$ cat config.mk
export PLATFORM = asap7
export DESIGN_NAME = lr_stream_arbiter
export DESIGN_NICKNAME = d
export VERILOG_FILES = /design/src/rtl/lr_stream_arbiter_pkg.sv /design/src/rtl/lr_grant_pick.sv /design/src/rtl/lr_stream_arbiter.sv
export SDC_FILE = /design/constraint.sdc
export NUM_CORES = 1
export LEC_CHECK = 0
export ABC_AREA = 1
export BUFFER_PORTS_ARGS = -buffer_cell BUFx4_ASAP7_75t_R
export CAP_MARGIN = 0
export CELL_PAD_IN_SITES_DETAIL_PLACEMENT = 1
export CELL_PAD_IN_SITES_GLOBAL_PLACEMENT = 2
export CORE_AREA = 1.5 1.5 29.5 24.1
export CORNER = BC
export DETAILED_ROUTE_END_ITERATION = 8
export DIE_AREA = 0 0 31 25.6
export PLACE_DENSITY_LB_ADDON = 0.1
export SYNTH_ARGS = -nofsm -noshare
export SYNTH_HDL_FRONTEND = slang
export SYNTH_SLANG_ARGS = --single-unit
export TNS_END_PERCENT = 30
$ cat constraint.sdc
# times in ps, capacitances in fF
create_clock -name clk -period 850 [get_ports clk]
set_clock_uncertainty 5 [all_clocks]
set_input_delay 42.5 -clock clk [delete_from_list [all_inputs] [get_ports clk]]
set_output_delay 42.5 -clock clk [all_outputs]
set_load 0.5 [all_outputs]
$ cat src/rtl/lr_stream_arbiter_pkg.sv
// Shared definitions for the 2:1 packet-granular stream arbiter.
// Holds the bus width, the word-type codes carried in the top two bits
// of each word, the arbiter state encoding and a helper that pulls the
// code out of a word.
package lr_stream_arbiter_pkg;

    localparam int unsigned BUS_W = 134;

    localparam logic [1:0] CODE_HDR  = 2'b01;
    localparam logic [1:0] CODE_MID  = 2'b11;
    localparam logic [1:0] CODE_TAIL = 2'b10;

    typedef enum logic [1:0] {
        StIdle  = 2'd0,
        StGrant = 2'd1,
        StXfer  = 2'd2
    } arb_state_e;

    function automatic logic [1:0] word_code(input logic [BUS_W-1:0] w);
        return w[BUS_W-1 -: 2];
    endfunction

endpackage

$ cat src/rtl/lr_grant_pick.sv
// Winner selection for the stream arbiter.
// Ports:
//   clk, rst_n          clock, async active-low reset
//   i_tr_req, i_rp_req  pending requests from transit / report
//   i_commit            a granted source delivered its header this cycle
//   i_commit_rp         which source committed (1 = report)
//   o_pick_rp           combinational winner (1 = report), valid when any req
// Fairness history only advances on a committed header, so a grant that
// times out never counts as a win.
module lr_grant_pick
    import lr_stream_arbiter_pkg::*;
#(
    parameter int unsigned PRIO_REPORT = 1,
    parameter int unsigned MAX_CONSEC  = 4
) (
    input  logic clk,
    input  logic rst_n,
    input  logic i_tr_req,
    input  logic i_rp_req,
    input  logic i_commit,
    input  logic i_commit_rp,
    output logic o_pick_rp
);

    localparam int unsigned CW = $clog2(MAX_CONSEC + 1);

    logic          r_last_rp;
    logic [CW-1:0] r_consec;
    logic          w_rp_capped;

    // Report has used up its run of back-to-back wins.
    assign w_rp_capped = r_last_rp && (r_consec == CW'(MAX_CONSEC));

    always_comb begin
        o_pick_rp = 1'b0;
        if (i_rp_req && !i_tr_req) begin
            o_pick_rp = 1'b1;
        end else if (i_rp_req && i_tr_req) begin
            if (PRIO_REPORT != 0) begin
                o_pick_rp = !w_rp_capped;
            end else begin
                o_pick_rp = !r_last_rp;
            end
        end
    end

    always_ff @(posedge clk or negedge rst_n) begin
        if (!rst_n) begin
            r_last_rp <= 1'b0;
            r_consec  <= '0;
        end else if (i_commit) begin
            r_last_rp <= i_commit_rp;
            if (i_commit_rp == r_last_rp) begin
                // Saturate so the cap test stays exact on long runs.
                if (r_consec != CW'(MAX_CONSEC)) begin
                    r_consec <= r_consec + 1'b1;
                end
            end else begin
                r_consec <= CW'(1);
            end
        end
    end

endmodule

$ cat src/rtl/lr_stream_arbiter.sv
// Packet-granular 2:1 arbiter merging the transit and beacon-report streams.
// Ports:
//   clk, rst_n                        clock, async active-low reset
//   in_tr_* / in_rp_*                 request, word strobe/data, valid flag/strobe
//   out_tr_ready / out_rp_ready       per-source grant
//   in_down_ready                     downstream accepts a new packet (IDLE only)
//   out_data_wr/out_data/out_data_valid/out_data_valid_wr  merged stream, 1-cycle latency
//   out_tr_pkt_cnt/out_rp_pkt_cnt     forwarded packets per source
//   out_drop_cnt                      dropped words
//   out_timeout_cnt                   revoked grants
module lr_stream_arbiter
    import lr_stream_arbiter_pkg::*;
#(
    parameter int unsigned PRIO_REPORT   = 1,
    parameter int unsigned MAX_CONSEC    = 4,
    parameter int unsigned GRANT_TIMEOUT = 16
) (
    input  logic             clk,
    input  logic             rst_n,
    input  logic             in_tr_req,
    input  logic             in_rp_req,
    input  logic             in_tr_data_wr,
    input  logic             in_rp_data_wr,
    input  logic [BUS_W-1:0] in_tr_data,
    input  logic [BUS_W-1:0] in_rp_data,
    input  logic             in_tr_data_valid,
    input  logic             in_tr_data_valid_wr,
    input  logic             in_rp_data_valid,
    input  logic             in_rp_data_valid_wr,
    output logic             out_tr_ready,
    output logic             out_rp_ready,
    input  logic             in_down_ready,
    output logic             out_data_wr,
    output logic [BUS_W-1:0] out_data,
    output logic             out_data_valid,
    output logic             out_data_valid_wr,
    output logic [31:0]      out_tr_pkt_cnt,
    output logic [31:0]      out_rp_pkt_cnt,
    output logic [31:0]      out_drop_cnt,
    output logic [15:0]      out_timeout_cnt
);

    localparam int unsigned TW = $clog2(GRANT_TIMEOUT + 1);

    arb_state_e       r_state, w_state_d;
    logic             r_tr_ready, w_tr_ready_d;
    logic             r_rp_ready, w_rp_ready_d;
    logic             r_gnt_rp, w_gnt_rp_d;
    logic [TW-1:0]    r_timer, w_timer_d;

    logic             r_out_wr, r_out_valid, r_out_valid_wr;
    logic [BUS_W-1:0] r_out_data;
    logic [31:0]      r_tr_pkt_cnt, r_rp_pkt_cnt, r_drop_cnt;
    logic [15:0]      r_timeout_cnt;

    logic             w_pick_rp;
    logic             w_g_wr, w_g_valid, w_g_valid_wr;
    logic [BUS_W-1:0] w_g_data;
    logic [1:0]       w_g_code;
    logic [1:0]       w_drop_ung;
    logic             w_fwd, w_drop_g, w_commit, w_done, w_timeout;

    lr_grant_pick #(
        .PRIO_REPORT (PRIO_REPORT),
        .MAX_CONSEC  (MAX_CONSEC)
    ) u_pick (
        .clk         (clk),
        .rst_n       (rst_n),
        .i_tr_req    (in_tr_req),
        .i_rp_req    (in_rp_req),
        .i_commit    (w_commit),
        .i_commit_rp (r_gnt_rp),
        .o_pick_rp   (w_pick_rp)
    );

    // Word lane of whichever source currently holds (or last held) the grant.
    assign w_g_wr       = r_gnt_rp ? in_rp_data_wr       : in_tr_data_wr;
    assign w_g_data     = r_gnt_rp ? in_rp_data          : in_tr_data;
    assign w_g_valid    = r_gnt_rp ? in_rp_data_valid    : in_tr_data_valid;
    assign w_g_valid_wr = r_gnt_rp ? in_rp_data_valid_wr : in_tr_data_valid_wr;
    assign w_g_code     = word_code(w_g_data);

    // In IDLE nobody is granted, so every strobed word is lost.
    always_comb begin
        if (r_state == StIdle) begin
            w_drop_ung = {1'b0, in_tr_data_wr} + {1'b0, in_rp_data_wr};
        end else begin
            w_drop_ung = {1'b0, r_gnt_rp ? in_tr_data_wr : in_rp_data_wr};
        end
    end

    always_comb begin
        w_state_d    = r_state;
        w_tr_ready_d = r_tr_ready;
        w_rp_ready_d = r_rp_ready;
        w_gnt_rp_d   = r_gnt_rp;
        w_timer_d    = r_timer;
        w_fwd        = 1'b0;
        w_drop_g     = 1'b0;
        w_commit     = 1'b0;
        w_done       = 1'b0;
        w_timeout    = 1'b0;
        unique case (r_state)
            StIdle: begin
                w_tr_ready_d = 1'b0;
                w_rp_ready_d = 1'b0;
                if (in_down_ready && (in_tr_req || in_rp_req)) begin
                    w_gnt_rp_d   = w_pick_rp;
                    w_rp_ready_d = w_pick_rp;
                    w_tr_ready_d = !w_pick_rp;
                    w_timer_d    = '0;
                    w_state_d    = StGrant;
                end
            end
            StGrant: begin
                if (w_g_wr && (w_g_code == CODE_HDR)) begin
                    w_fwd     = 1'b1;
                    w_commit  = 1'b1;
                    w_state_d = StXfer;
                end else begin
                    if (w_g_wr) begin
                        w_drop_g = 1'b1;
                    end
                    if (r_timer == TW'(GRANT_TIMEOUT - 1)) begin
                        w_timeout    = 1'b1;
                        w_tr_ready_d = 1'b0;
                        w_rp_ready_d = 1'b0;
                        w_state_d    = StIdle;
                    end else begin
                        w_timer_d = r_timer + 1'b1;
                    end
                end
            end
            StXfer: begin
                if (w_g_wr) begin
                    w_fwd = 1'b1;
                    // A second header mid-packet is forwarded but flagged.
                    if (w_g_code == CODE_HDR) begin
                        w_drop_g = 1'b1;
                    end
                    if (w_g_code == CODE_TAIL) begin
                        w_done       = 1'b1;
                        w_tr_ready_d = 1'b0;
                        w_rp_ready_d = 1'b0;
                        w_state_d    = StIdle;
                    end
                end
            end
            default: begin
                w_tr_ready_d = 1'b0;
                w_rp_ready_d = 1'b0;
                w_state_d    = StIdle;
            end
        endcase
    end

    always_ff @(posedge clk or negedge rst_n) begin
        if (!rst_n) begin
            r_state        <= StIdle;
            r_tr_ready     <= 1'b0;
            r_rp_ready     <= 1'b0;
            r_gnt_rp       <= 1'b0;
            r_timer        <= '0;
            r_out_wr       <= 1'b0;
            r_out_data     <= '0;
            r_out_valid    <= 1'b0;
            r_out_valid_wr <= 1'b0;
            r_tr_pkt_cnt   <= '0;
            r_rp_pkt_cnt   <= '0;
            r_drop_cnt     <= '0;
            r_timeout_cnt  <= '0;
        end else begin
            r_state        <= w_state_d;
            r_tr_ready     <= w_tr_ready_d;
            r_rp_ready     <= w_rp_ready_d;
            r_gnt_rp       <= w_gnt_rp_d;
            r_timer        <= w_timer_d;
            r_out_wr       <= w_fwd;
            r_out_valid    <= w_fwd & w_g_valid;
            r_out_valid_wr <= w_fwd & w_g_valid_wr;
            if (w_fwd) begin
                r_out_data <= w_g_data;
            end
            if (w_done && r_gnt_rp) begin
                r_rp_pkt_cnt <= r_rp_pkt_cnt + 32'd1;
            end
            if (w_done && !r_gnt_rp) begin
                r_tr_pkt_cnt <= r_tr_pkt_cnt + 32'd1;
            end
            r_drop_cnt <= r_drop_cnt + 32'(w_drop_ung) + 32'(w_drop_g);
            if (w_timeout) begin
                r_timeout_cnt <= r_timeout_cnt + 16'd1;
            end
        end
    end

    assign out_tr_ready      = r_tr_ready;
    assign out_rp_ready      = r_rp_ready;
    assign out_data_wr       = r_out_wr;
    assign out_data          = r_out_data;
    assign out_data_valid    = r_out_valid;
    assign out_data_valid_wr = r_out_valid_wr;
    assign out_tr_pkt_cnt    = r_tr_pkt_cnt;
    assign out_rp_pkt_cnt    = r_rp_pkt_cnt;
    assign out_drop_cnt      = r_drop_cnt;
    assign out_timeout_cnt   = r_timeout_cnt;

endmodule

Yosys cells after proc, flatten, opt, wreduce, memory -nomap -nowiden
Cells that the tools add are included.
Cells by class
  divide/modulo/power cells: 0
  shift-type cells: 0
  multiply operators: 0
  bitwise gates (word level): 2
  eq/ne operators: 16
  reductions and logical operators: 19
  add/sub/neg operators: 8
  magnitude comparators: 0
  muxes and demuxes: 42
Operator list (count)
  two-way mux 134 bit: 1
  adder 32 x 1 -> 32 bit, second input constant: 2
  adder 32 x 1 -> 32 bit: 1
  adder 32 x 2 -> 32 bit: 1
  two-way mux 1 bit: 24
  adder 16 x 1 -> 16 bit, second input constant: 1
  two-way mux 5 bit: 3
  two-way mux 2 bit: 6
  != test 2 bit, second input constant: 6
  AND reduction 4 bit: 3
  case mux 5 bit (2 select lines): 1
  logical AND 1 bit: 7
  two-way mux 3 bit: 2
  != test 3 bit, second input constant: 2
  case mux 1 bit (3 select lines): 2
  case mux 2 bit (3 select lines): 1
  adder 5 x 1 -> 5 bit, second input constant: 1
  equality test 5 x 4 -> 1 bit, second input constant: 1
  equality test 2 x 1 -> 1 bit, second input constant: 2
  equality test 2 bit, second input constant: 2
  logical NOT 1 bit: 4
  case mux 1 bit (2 select lines): 2
  AND reduction 2 bit: 2
  adder 3 x 1 -> 3 bit, second input constant: 1
  8 further kinds: 9
Storage, ports and cells
  input port bits: 279
  bits in latches: 0
  memory bits (read-only): 0
  word-level logic and storage cells: 102
  flip-flop bits (word level): 263
  memories kept: 0
  RAM bits: 0

Depth between registers and ports, before layout
Gate-level depths: netlist (run 1).
  depth after elaboration: 8
  gate-level depth with buffers: 18

Cells and area by module
Synthesis (run 1) repeated with hierarchy kept, for this count alone.
Unflattened totals
  cells, all modules: 1663
  area, all modules: 220.041 um^2
Modules (own cells, without submodules)
  lr_stream_arbiter: cells an instance 1627, times used 1, seq. area each 98.182 um^2, area an instance 215.274 um^2
  lr_grant_pick: cells an instance 36, times used 1, seq. area each 1.516 um^2, area an instance 4.768 um^2

Worst setup path after synthesis (run 1)
Ideal clock, no wire load.
  kind: flip-flop to flip-flop
  start: reg r_gnt_rp
  end: reg r_drop_cnt[26] (netlist: out_drop_cnt[26])
  arrival: 318.1 ps
  setup slack: 512.2 ps
  cell stages (with the launch flop): 15
  buffers on the path: 3
  setup time: 14.7 ps
  clock period less this slack: 337.8 ps
  path through: DFFASRHQNx1 > BUFx6f > INVx1 > BUFx2 > BUFx2 > OAI21x1 > AO21x1 > FAx1 > NAND2x1 > OAI21x1 > NAND3x1 > NOR3x1 > NAND3x1 > NOR3x1 > XOR2x2
Between the ends
  word-level cells in the longest chain between the ends: 6
  elaborated cells between the ends (all ways): 13
  those cells by class: add/sub (2); eq/ne (1); mux (9); reduce/logical (1)
Ends and longest elaborated chain
  from (decl): RTL line lr_stream_arbiter.sv:48  | logic r_gnt_rp, w_gnt_rp_d;
  from (signal assigned): RTL line lr_stream_arbiter.sv:176  | r_gnt_rp <= w_gnt_rp_d;
  branches (longest 5 deep; another with adder 32 x 2 -> 32 bit)
  adder 32 x 1 -> 32 bit *: RTL line lr_stream_arbiter.sv:190  | r_drop_cnt <= r_drop_cnt + 32'(w_drop_ung) + 32'(w_drop_g);
  to (signal assigned): RTL line lr_stream_arbiter.sv:190
  to (decl): RTL line lr_stream_arbiter.sv:53  | logic [31:0] r_tr_pkt_cnt, r_rp_pkt_cnt, r_drop_cnt;
Every way passes the cells marked *.
A chain may end at the register's enable or synchronous reset.

Worst setup path in the final report (run 1)
  start: reg r_gnt_rp
  end: reg r_out_data[34] (netlist: out_data[34])
Between the ends
  word-level cells in the longest chain between the ends: 5
  elaborated cells between the ends (all ways): 7
  those cells by class: eq/ne (1); mux (5); reduce/logical (1)
Ends and longest elaborated chain
  two-way mux 134 bit: RTL line lr_stream_arbiter.sv:78  | assign w_g_data = r_gnt_rp ? in_rp_data : in_tr_data;
  equality test 2 x 1 -> 1 bit: RTL line lr_stream_arbiter.sv:116  | if (w_g_wr && (w_g_code == CODE_HDR)) begin
  logical AND 1 bit: RTL line lr_stream_arbiter.sv:116
  two-way mux 1 bit: RTL line lr_stream_arbiter.sv:116
  case mux 1 bit (2 select lines): RTL line lr_stream_arbiter.sv:103  | unique case (r_state)
  to (signal assigned): RTL line lr_stream_arbiter.sv:182  | r_out_data <= w_g_data;
  to (decl): RTL line lr_stream_arbiter.sv:52  | logic [BUS_W-1:0] r_out_data;
Parallel ways exist; a longest one is shown, timed or not.

==> flow_summary.ini, run 1 <==
[floorplanning]
die_x_um = 31
core_um2 = 626.9
initial_core_util_pct = 35.58
fp-row-count = 83
dieArea_um2 = 793.6
fp.dieH_um = 25.60
pin_count = 530

[grt]
grt_usage_pct = 10.30
grt_first_pass_wirelength_um = 10220
grt_overflow = 0
grt_start_max_net_pins = 137
grt_pass1_vias = 17160

[layout]
synthToLayoutAreaGrowth_pct = 34.87
fillers = 4333
layout-drive-gt1-share_pct = 39.02
n_antenna_cell = 0
nets = 2776
multi_input_area_um2 = 102.6
final_cell_area_um2 = 300.8
seqCellArea_um2 = 99.70

[timing]
hold_violations = 0
setup_tns_ps = 0
period_share_pct = 56.32
slew_headroom_pct = 24.14
fmax_mhz = 2089
setup_viol = 0
worstMarginPinSlew_ps = 242.7
fin_crit_ps = 478.7
slew_viol_final = 0
whs_ps = 2.263
rsz0062_at_grt = no

[placed_design]
place_congestion = 0.5766
dp_hpwl_um = 5426
dpl_cell_area_um2 = 287.8
io_buffers = 529

[power_and_ir_drop]
power_density_nw_per_um2 = 7460
power.leakage_nw = 171.6
finalPower_mw = 2.244
vdd_ir_drop_max_mv = 2.431

[synthesis]
syn_avg_cell_area_um2 = 0.1328
synthFlopType = DFFASRHQNx1
synth_common_cells = 296 x INVx1, 263 x DFFASRHQNx1, 256 x AO21x1, 183 x AND3x1, 167 x AND2x2
synthDistinctLibCells = 34
synthArstFlopShare_pct = 100.0
ys_top_cells_by_area = DFFASRHQNx1 45%, AO21x1 10%, AND3x1 7.2%
synth_area_um2 = 223.0
synth-simple-area-share_pct = 24.96
synth_warnings = 1
synthXorXnorAreaFrac_pct = 6.256
synth_comb_area_leader = simple AND/OR/NAND/NOR gates
synth_top_cell_area_share_pct = 44.70
synth_most_common_cell = INVx1
ys_seq_area_share_pct = 44.70
synth_compound_area_share_pct = 14.62
synthCells = 1680
synth_top_area_cell = DFFASRHQNx1
ys_seq_elements = 263
synthAdderAreaFrac_pct = 0.1830

[cts]
clkSinkCount = 263
cts-root-buf = BUFx8
clk_pin_slew_ps = 15
postCtsSetupBuffers = 0
htreeDepth = 1
clock_tree.buffer_depth = 3
cts-resized-gates = 0
tritoncts = done
worstSkewPairLatency_ps = 66
cts-buffers-inserted = 16

[status]
status = completed

[setup_path]
worstSetupPathType = flop to flop
worst-endpoint-required_ps = 903
cp_max_fo = 79
cp_slowest_stage_delay_ps = 74
cp.arrival_ps = 531
crit_top_cell = NAND2x2
startpoint_type = flop
endpoint_kind = flop
path_cells = BUFx3 -> NAND2x2 -> OAI21x1 -> NAND2x2 -> NOR2x2 -> NAND2x2 -> AND2x4 -> INVx4 -> BUFx16f -> AO21x2
cp_slowest_cell = NAND2x2

[drt]
routed_wl_um = 7047
antenna_left = 0
avgRoutedWirePerCell_um = 2.598
avgViaCountPerCell = 6.629
remaining_drc_errors = 0
first_iter_violations = 386
vias = 17980
drtPass1Iterations = 4

[worst_hold_path]
hold_class = primary input to flop

[flow_run]
drv_cap = 0
==> state kept, by name, indices dropped and copies added (netlist names) <==
signal and count:
out_rp_ready 1, out_data_wr 1, out_tr_pkt_cnt 32, r_timer 5, out_timeout_cnt 16, u_pick.r_consec 3
out_tr_ready 1, out_rp_pkt_cnt 32, r_state 2, u_pick.r_last_rp 1, out_data_valid_wr 1, r_gnt_rp 1
out_data_valid 1, out_drop_cnt 32, out_data 134
==> critical path, delay by kind of cell, from the launching register on <==
family	cells	cell delay, ps
AOI/OAI and AO/OA	2	59
DFF	1	48
buffers and inverters	3	99
and+or+nand+nor	5	162
==> worst paths after layout <==
path                            cells past startpoint                  to               start  slack (ps)
worst max-delay path                               10        out_data[34]            r_gnt_rp         371
worst max register to register                     10        out_data[34]            r_gnt_rp         371
worst min-delay path                                3       out_data[131]     in_rp_data[131]           2
worst min register to register                      1  out_rp_pkt_cnt[13]  out_rp_pkt_cnt[13]          34
min in group asynchronous                           4        out_data[34]               rst_n           9
max in group asynchronous                           7        out_data[58]               rst_n         609
==> cell families after synthesis <==
family / Yosys count
AOI/OAI and AO/OA: 350
xor gates and xnor gates: 87
adders and majority gates: 2
buffers and inverters: 381
DFF: 263
other: 1
and+or+nand+nor: 596
==> layer usage <==
layer	vias up	global-route usage (%)	part of all wire, %	routed length [µm]
M1	6652	-	-	-
M2	9883	21.96	37	2588
M3	1051	19.46	44	3070
M4	391	5.267	11	810
M5	2	4.233	8.2	577
M6	0	0	0	0
M7	-	0	0	0
==> power breakdown <==
group | internal, mW | switching (mW) | leakage, nW
registers | 0.612 | 0.0641 | 29.7
clock network | 0.199 | 0.172 | 6.12
logic | 0.682 | 0.515 | 136
total | 1.49 | 0.751 | 172
==> metrics by stage <==
step | utilization [%] | instances | setup WS [ps]
floorplan | - | 1942 | 512.2
global placement | 45.91 | 2603 | 412.4
detailed placement | 45.91 | 2603 | 411.0
CTS | 47.70 | 2697 | 408.8
global route | 47.99 | 2712 | 381.6
finish | 47.99 | 2712 | 371.3
==> cell type report <==
| type | count | area share (%) |
|---|---|---|
| Multi-Input combinational cell | 1035 | 34.12 |
| Sequential cell | 263 | 33.14 |
| Timing Repair Buffer | 618 | 20.43 |
| Inverter | 298 | 4.367 |
| Tie cell | 263 | 3.824 |
| Tap cell | 208 | 2.016 |
| Clock buffer | 23 | 2.002 |
| Clock inverter | 4 | 0.1018 |
==> layout by cell type, fill, tap and decap left out, types with 17 or more instances in the layout <==
master,netlist,final
AND3x1,183,183
OAI21x1,19,19
AO21x1,256,256
BUFx2,56,80
NAND2x1,75,75
AND2x2,167,167
BUFx16f,0,17
AO21x2,40,40
TIEHIx1,1,263
XOR2x2,86,86
DFFASRHQNx1,263,263
NOR2x1,97,97
BUFx4,0,528
NAND3x1,19,19
OA21x2,18,18
INVx1,296,294
==> repair_timing <==
item,4_1_cts,5_1_grt
endpoints found under the hold margin,73,34
hold buffers,67,12
endpoints found under the setup margin,0,0
Note: power is estimated with default switching activity, not from simulation.
==> run 2: changes to the inputs <==
CORE_AREA = 1.5 1.5 32.1 26.2   (was 1.5 1.5 29.5 24.1)
DIE_AREA = 0 0 33.6 27.7   (was 0 0 31 25.6)
clock period = 388 ps   (was 850 ps; I/O delays follow)
==> run 2 against run 1 <==
Compared with the run above:
- register-to-register slack worse by 340 ps
- via count up 11%
- maximum frequency up 35%
- hold slack worse by 1.9 ps
- design area up 12%
- die area up 17%
- setup slack worse by 340 ps
- utilization down 3.2 points
- clock-buffer cell count up 2
- sequential share of layout area down 3.5 points
- sequential cell count unchanged
==> flow_summary.ini, run 2 (synthesized netlist as in run 1, its figures left out) <==
[setup_path]
endpoint_kind = flop
cp_slowest_cell = DFFASRHQNx1
startpoint_type = flop
cp_max_fo = 8
cp_slowest_stage_delay_ps = 42
worstSetupPathType = flop to flop
cp.arrival_ps = 404
critPathBufInv = 1
path_cells = BUFx6f -> NAND2x2 -> OAI21x1 -> NAND2x2 -> NOR2x1 -> AO21x1 -> NAND2x1 -> FAx1 -> NAND2x1 -> OAI21x1 -> NAND3x1 -> NOR3x1 -> NAND3x1 -> NOR3x1 -> XOR2x2
worst-endpoint-required_ps = 438
crit_family = simple AND/OR/NAND/NOR gates

[power_and_ir_drop]
p_sw_mw = 1.810
power.leakage_nw = 192.8
switching_share_pct = 32.51
p_comb_share_pct = 57.8
pwr-share-clk_pct = 15.6
power_density_nw_per_um2 = 16560
vdd_ir_drop_max_mv = 4.441
pwr-share-seq_pct = 26.5
intPower_mw = 3.757

[grt]
grt_pass1_vias = 19770
top_usage_layer = M2
grt_first_pass_wirelength_um = 11250
m3_usage_pct = 19.38
grt_start_max_net_pins = 134
grt_overflow = 0
grt_use_m2_pct = 20.47
grt_use_m4_pct = 4.044
grt_usage_pct = 9.599

[cts]
tritoncts = done
cts-root-buf = BUFx8
clock_tree.buffer_depth = 3
cts-buffers-inserted = 17
worstSkewPairLatency_ps = 69
clkSinkCount = 263
clk_pin_slew_ps = 15
htreeDepth = 1

[floorplanning]
core_um2 = 751.0
initial_core_util_pct = 29.70
fp.dieH_um = 27.70
pin_count = 530
dieArea_um2 = 930.7
fp-row-count = 91
die_x_um = 33.60

[drt]
avgRoutedWirePerCell_um = 2.373
vias = 19890
first_iter_violations = 324
drtPass1Iterations = 4
avgViaCountPerCell = 6.213
routed_wl_um = 7597
remaining_drc_errors = 0
antenna_left = 0

[timing]
whs_ps = 0.3339
fin_crit_ps = 354.3
setup_tns_ps = 0
period_share_pct = 91.31
fmax_mhz = 2823
slew_headroom_pct = 11.46
worstMarginPinSlew_ps = 283.3
hold_violations = 0
rsz0062_at_grt = no
setup_viol = 0
slew_viol_final = 0

[layout]
n_antenna_cell = 0
final_common_cell = BUFx2
nets = 3244
mostFrequentLayoutCells = 538 x BUFx2, 528 x BUFx4, 294 x INVx1, 263 x DFFASRHQNx1, 263 x TIEHIx1
synthToLayoutAreaGrowth_pct = 50.74
layout-drive-gt1-share_pct = 48.64
largest_reg_flops = 134

[placed_design]
place_congestion = 0.5600
io_buffers = 529
dp_hpwl_um = 5601

[status]
status = completed

[flow_run]
drv_cap = 0

[worst_hold_path]
hold_class = primary input to asynchronous set/reset pin
[run 2: changes by cell type in the layout (fill, tap and decap cells not counted), sizes merged]
cell	before	now
BUF	641	1110
CKINVDC	0	1
INV	302	301
[run 2: worst min-delay path, delay by kind of cell]
kind / cells / cell delay, ps
buffers and inverters: 5 / 73
[run 2: worst paths after layout]
check | start | to | slack, ps | cells after the start
hold reg to reg | out_rp_pkt_cnt[13] | out_rp_pkt_cnt[13] | 34 | 1
min in group clk | in_tr_data[55] | out_data[55] | 4 | 5
hold / removal | rst_n | r_timer[1] | 0.3 | 5
max in group asynchronous | rst_n | out_rp_ready | 283 | 5
setup reg to reg | r_gnt_rp | out_drop_cnt[26] | 34 | 15
setup / recovery | r_gnt_rp | out_drop_cnt[26] | 34 | 15
[run 2: stage by stage]
stage | instances | setup WS, ps | power [mW] | cell area, µm² | utilization (%)
6_report | 3201 | 33.73 | 5.567 | 336.2 | 44.77
3_5_place_dp | 2633 | 6.506 | 4.125 | 289.5 | 38.55
2_1_floorplan | 1942 | 50.19 | 3.256 | 234.5 | -
4_1_cts | 3195 | 10.32 | 5.586 | 335.5 | 44.67
5_1_grt | 3201 | 18.87 | 5.793 | 336.2 | 44.77
3_3_place_gp | 2633 | 12.62 | 4.115 | 289.5 | 38.55
[run 2: final cells by class]
cell class | instances | area, µm²
fill | 5194 | 414.7
multi-input combinational | 1035 | 102.6
sequential | 263 | 99.70
timing repair buffer | 1085 | 95.53
inverter | 298 | 13.14
tie | 263 | 11.50
tap | 228 | 6.648
clock buffer | 25 | 6.444
clock inverter | 4 | 0.6415
[run 2: power groups by stage]
stage / logic [mW] / clock network, mW / registers (mW)
after CTS: 3.21 / 0.889 / 1.49
after detailed placement: 2.62 / 0 / 1.51
after global routing: 3.38 / 0.917 / 1.49
after floorplan: 1.78 / 0 / 1.48
after global placement: 2.61 / 0 / 1.50
final: 3.22 / 0.869 / 1.48
[run 2: metal layers]
layer | part of all wire (%) | wire, µm
M2 | 37 | 2798
M6 | 0 | 0
M3 | 47 | 3544
M4 | 10 | 760
M5 | 6.5 | 493
M7 | 0 | 0
[run 2: timing repair]
| action | CTS | global route |
|---|---|---|
| hold buffers | 533 | 3 |
| setup endpoints to repair | 0 | 3 |
| resized for setup | 0 | 0 |
| setup buffers | 0 | 2 |
| hold endpoints to repair | 202 | 3 |
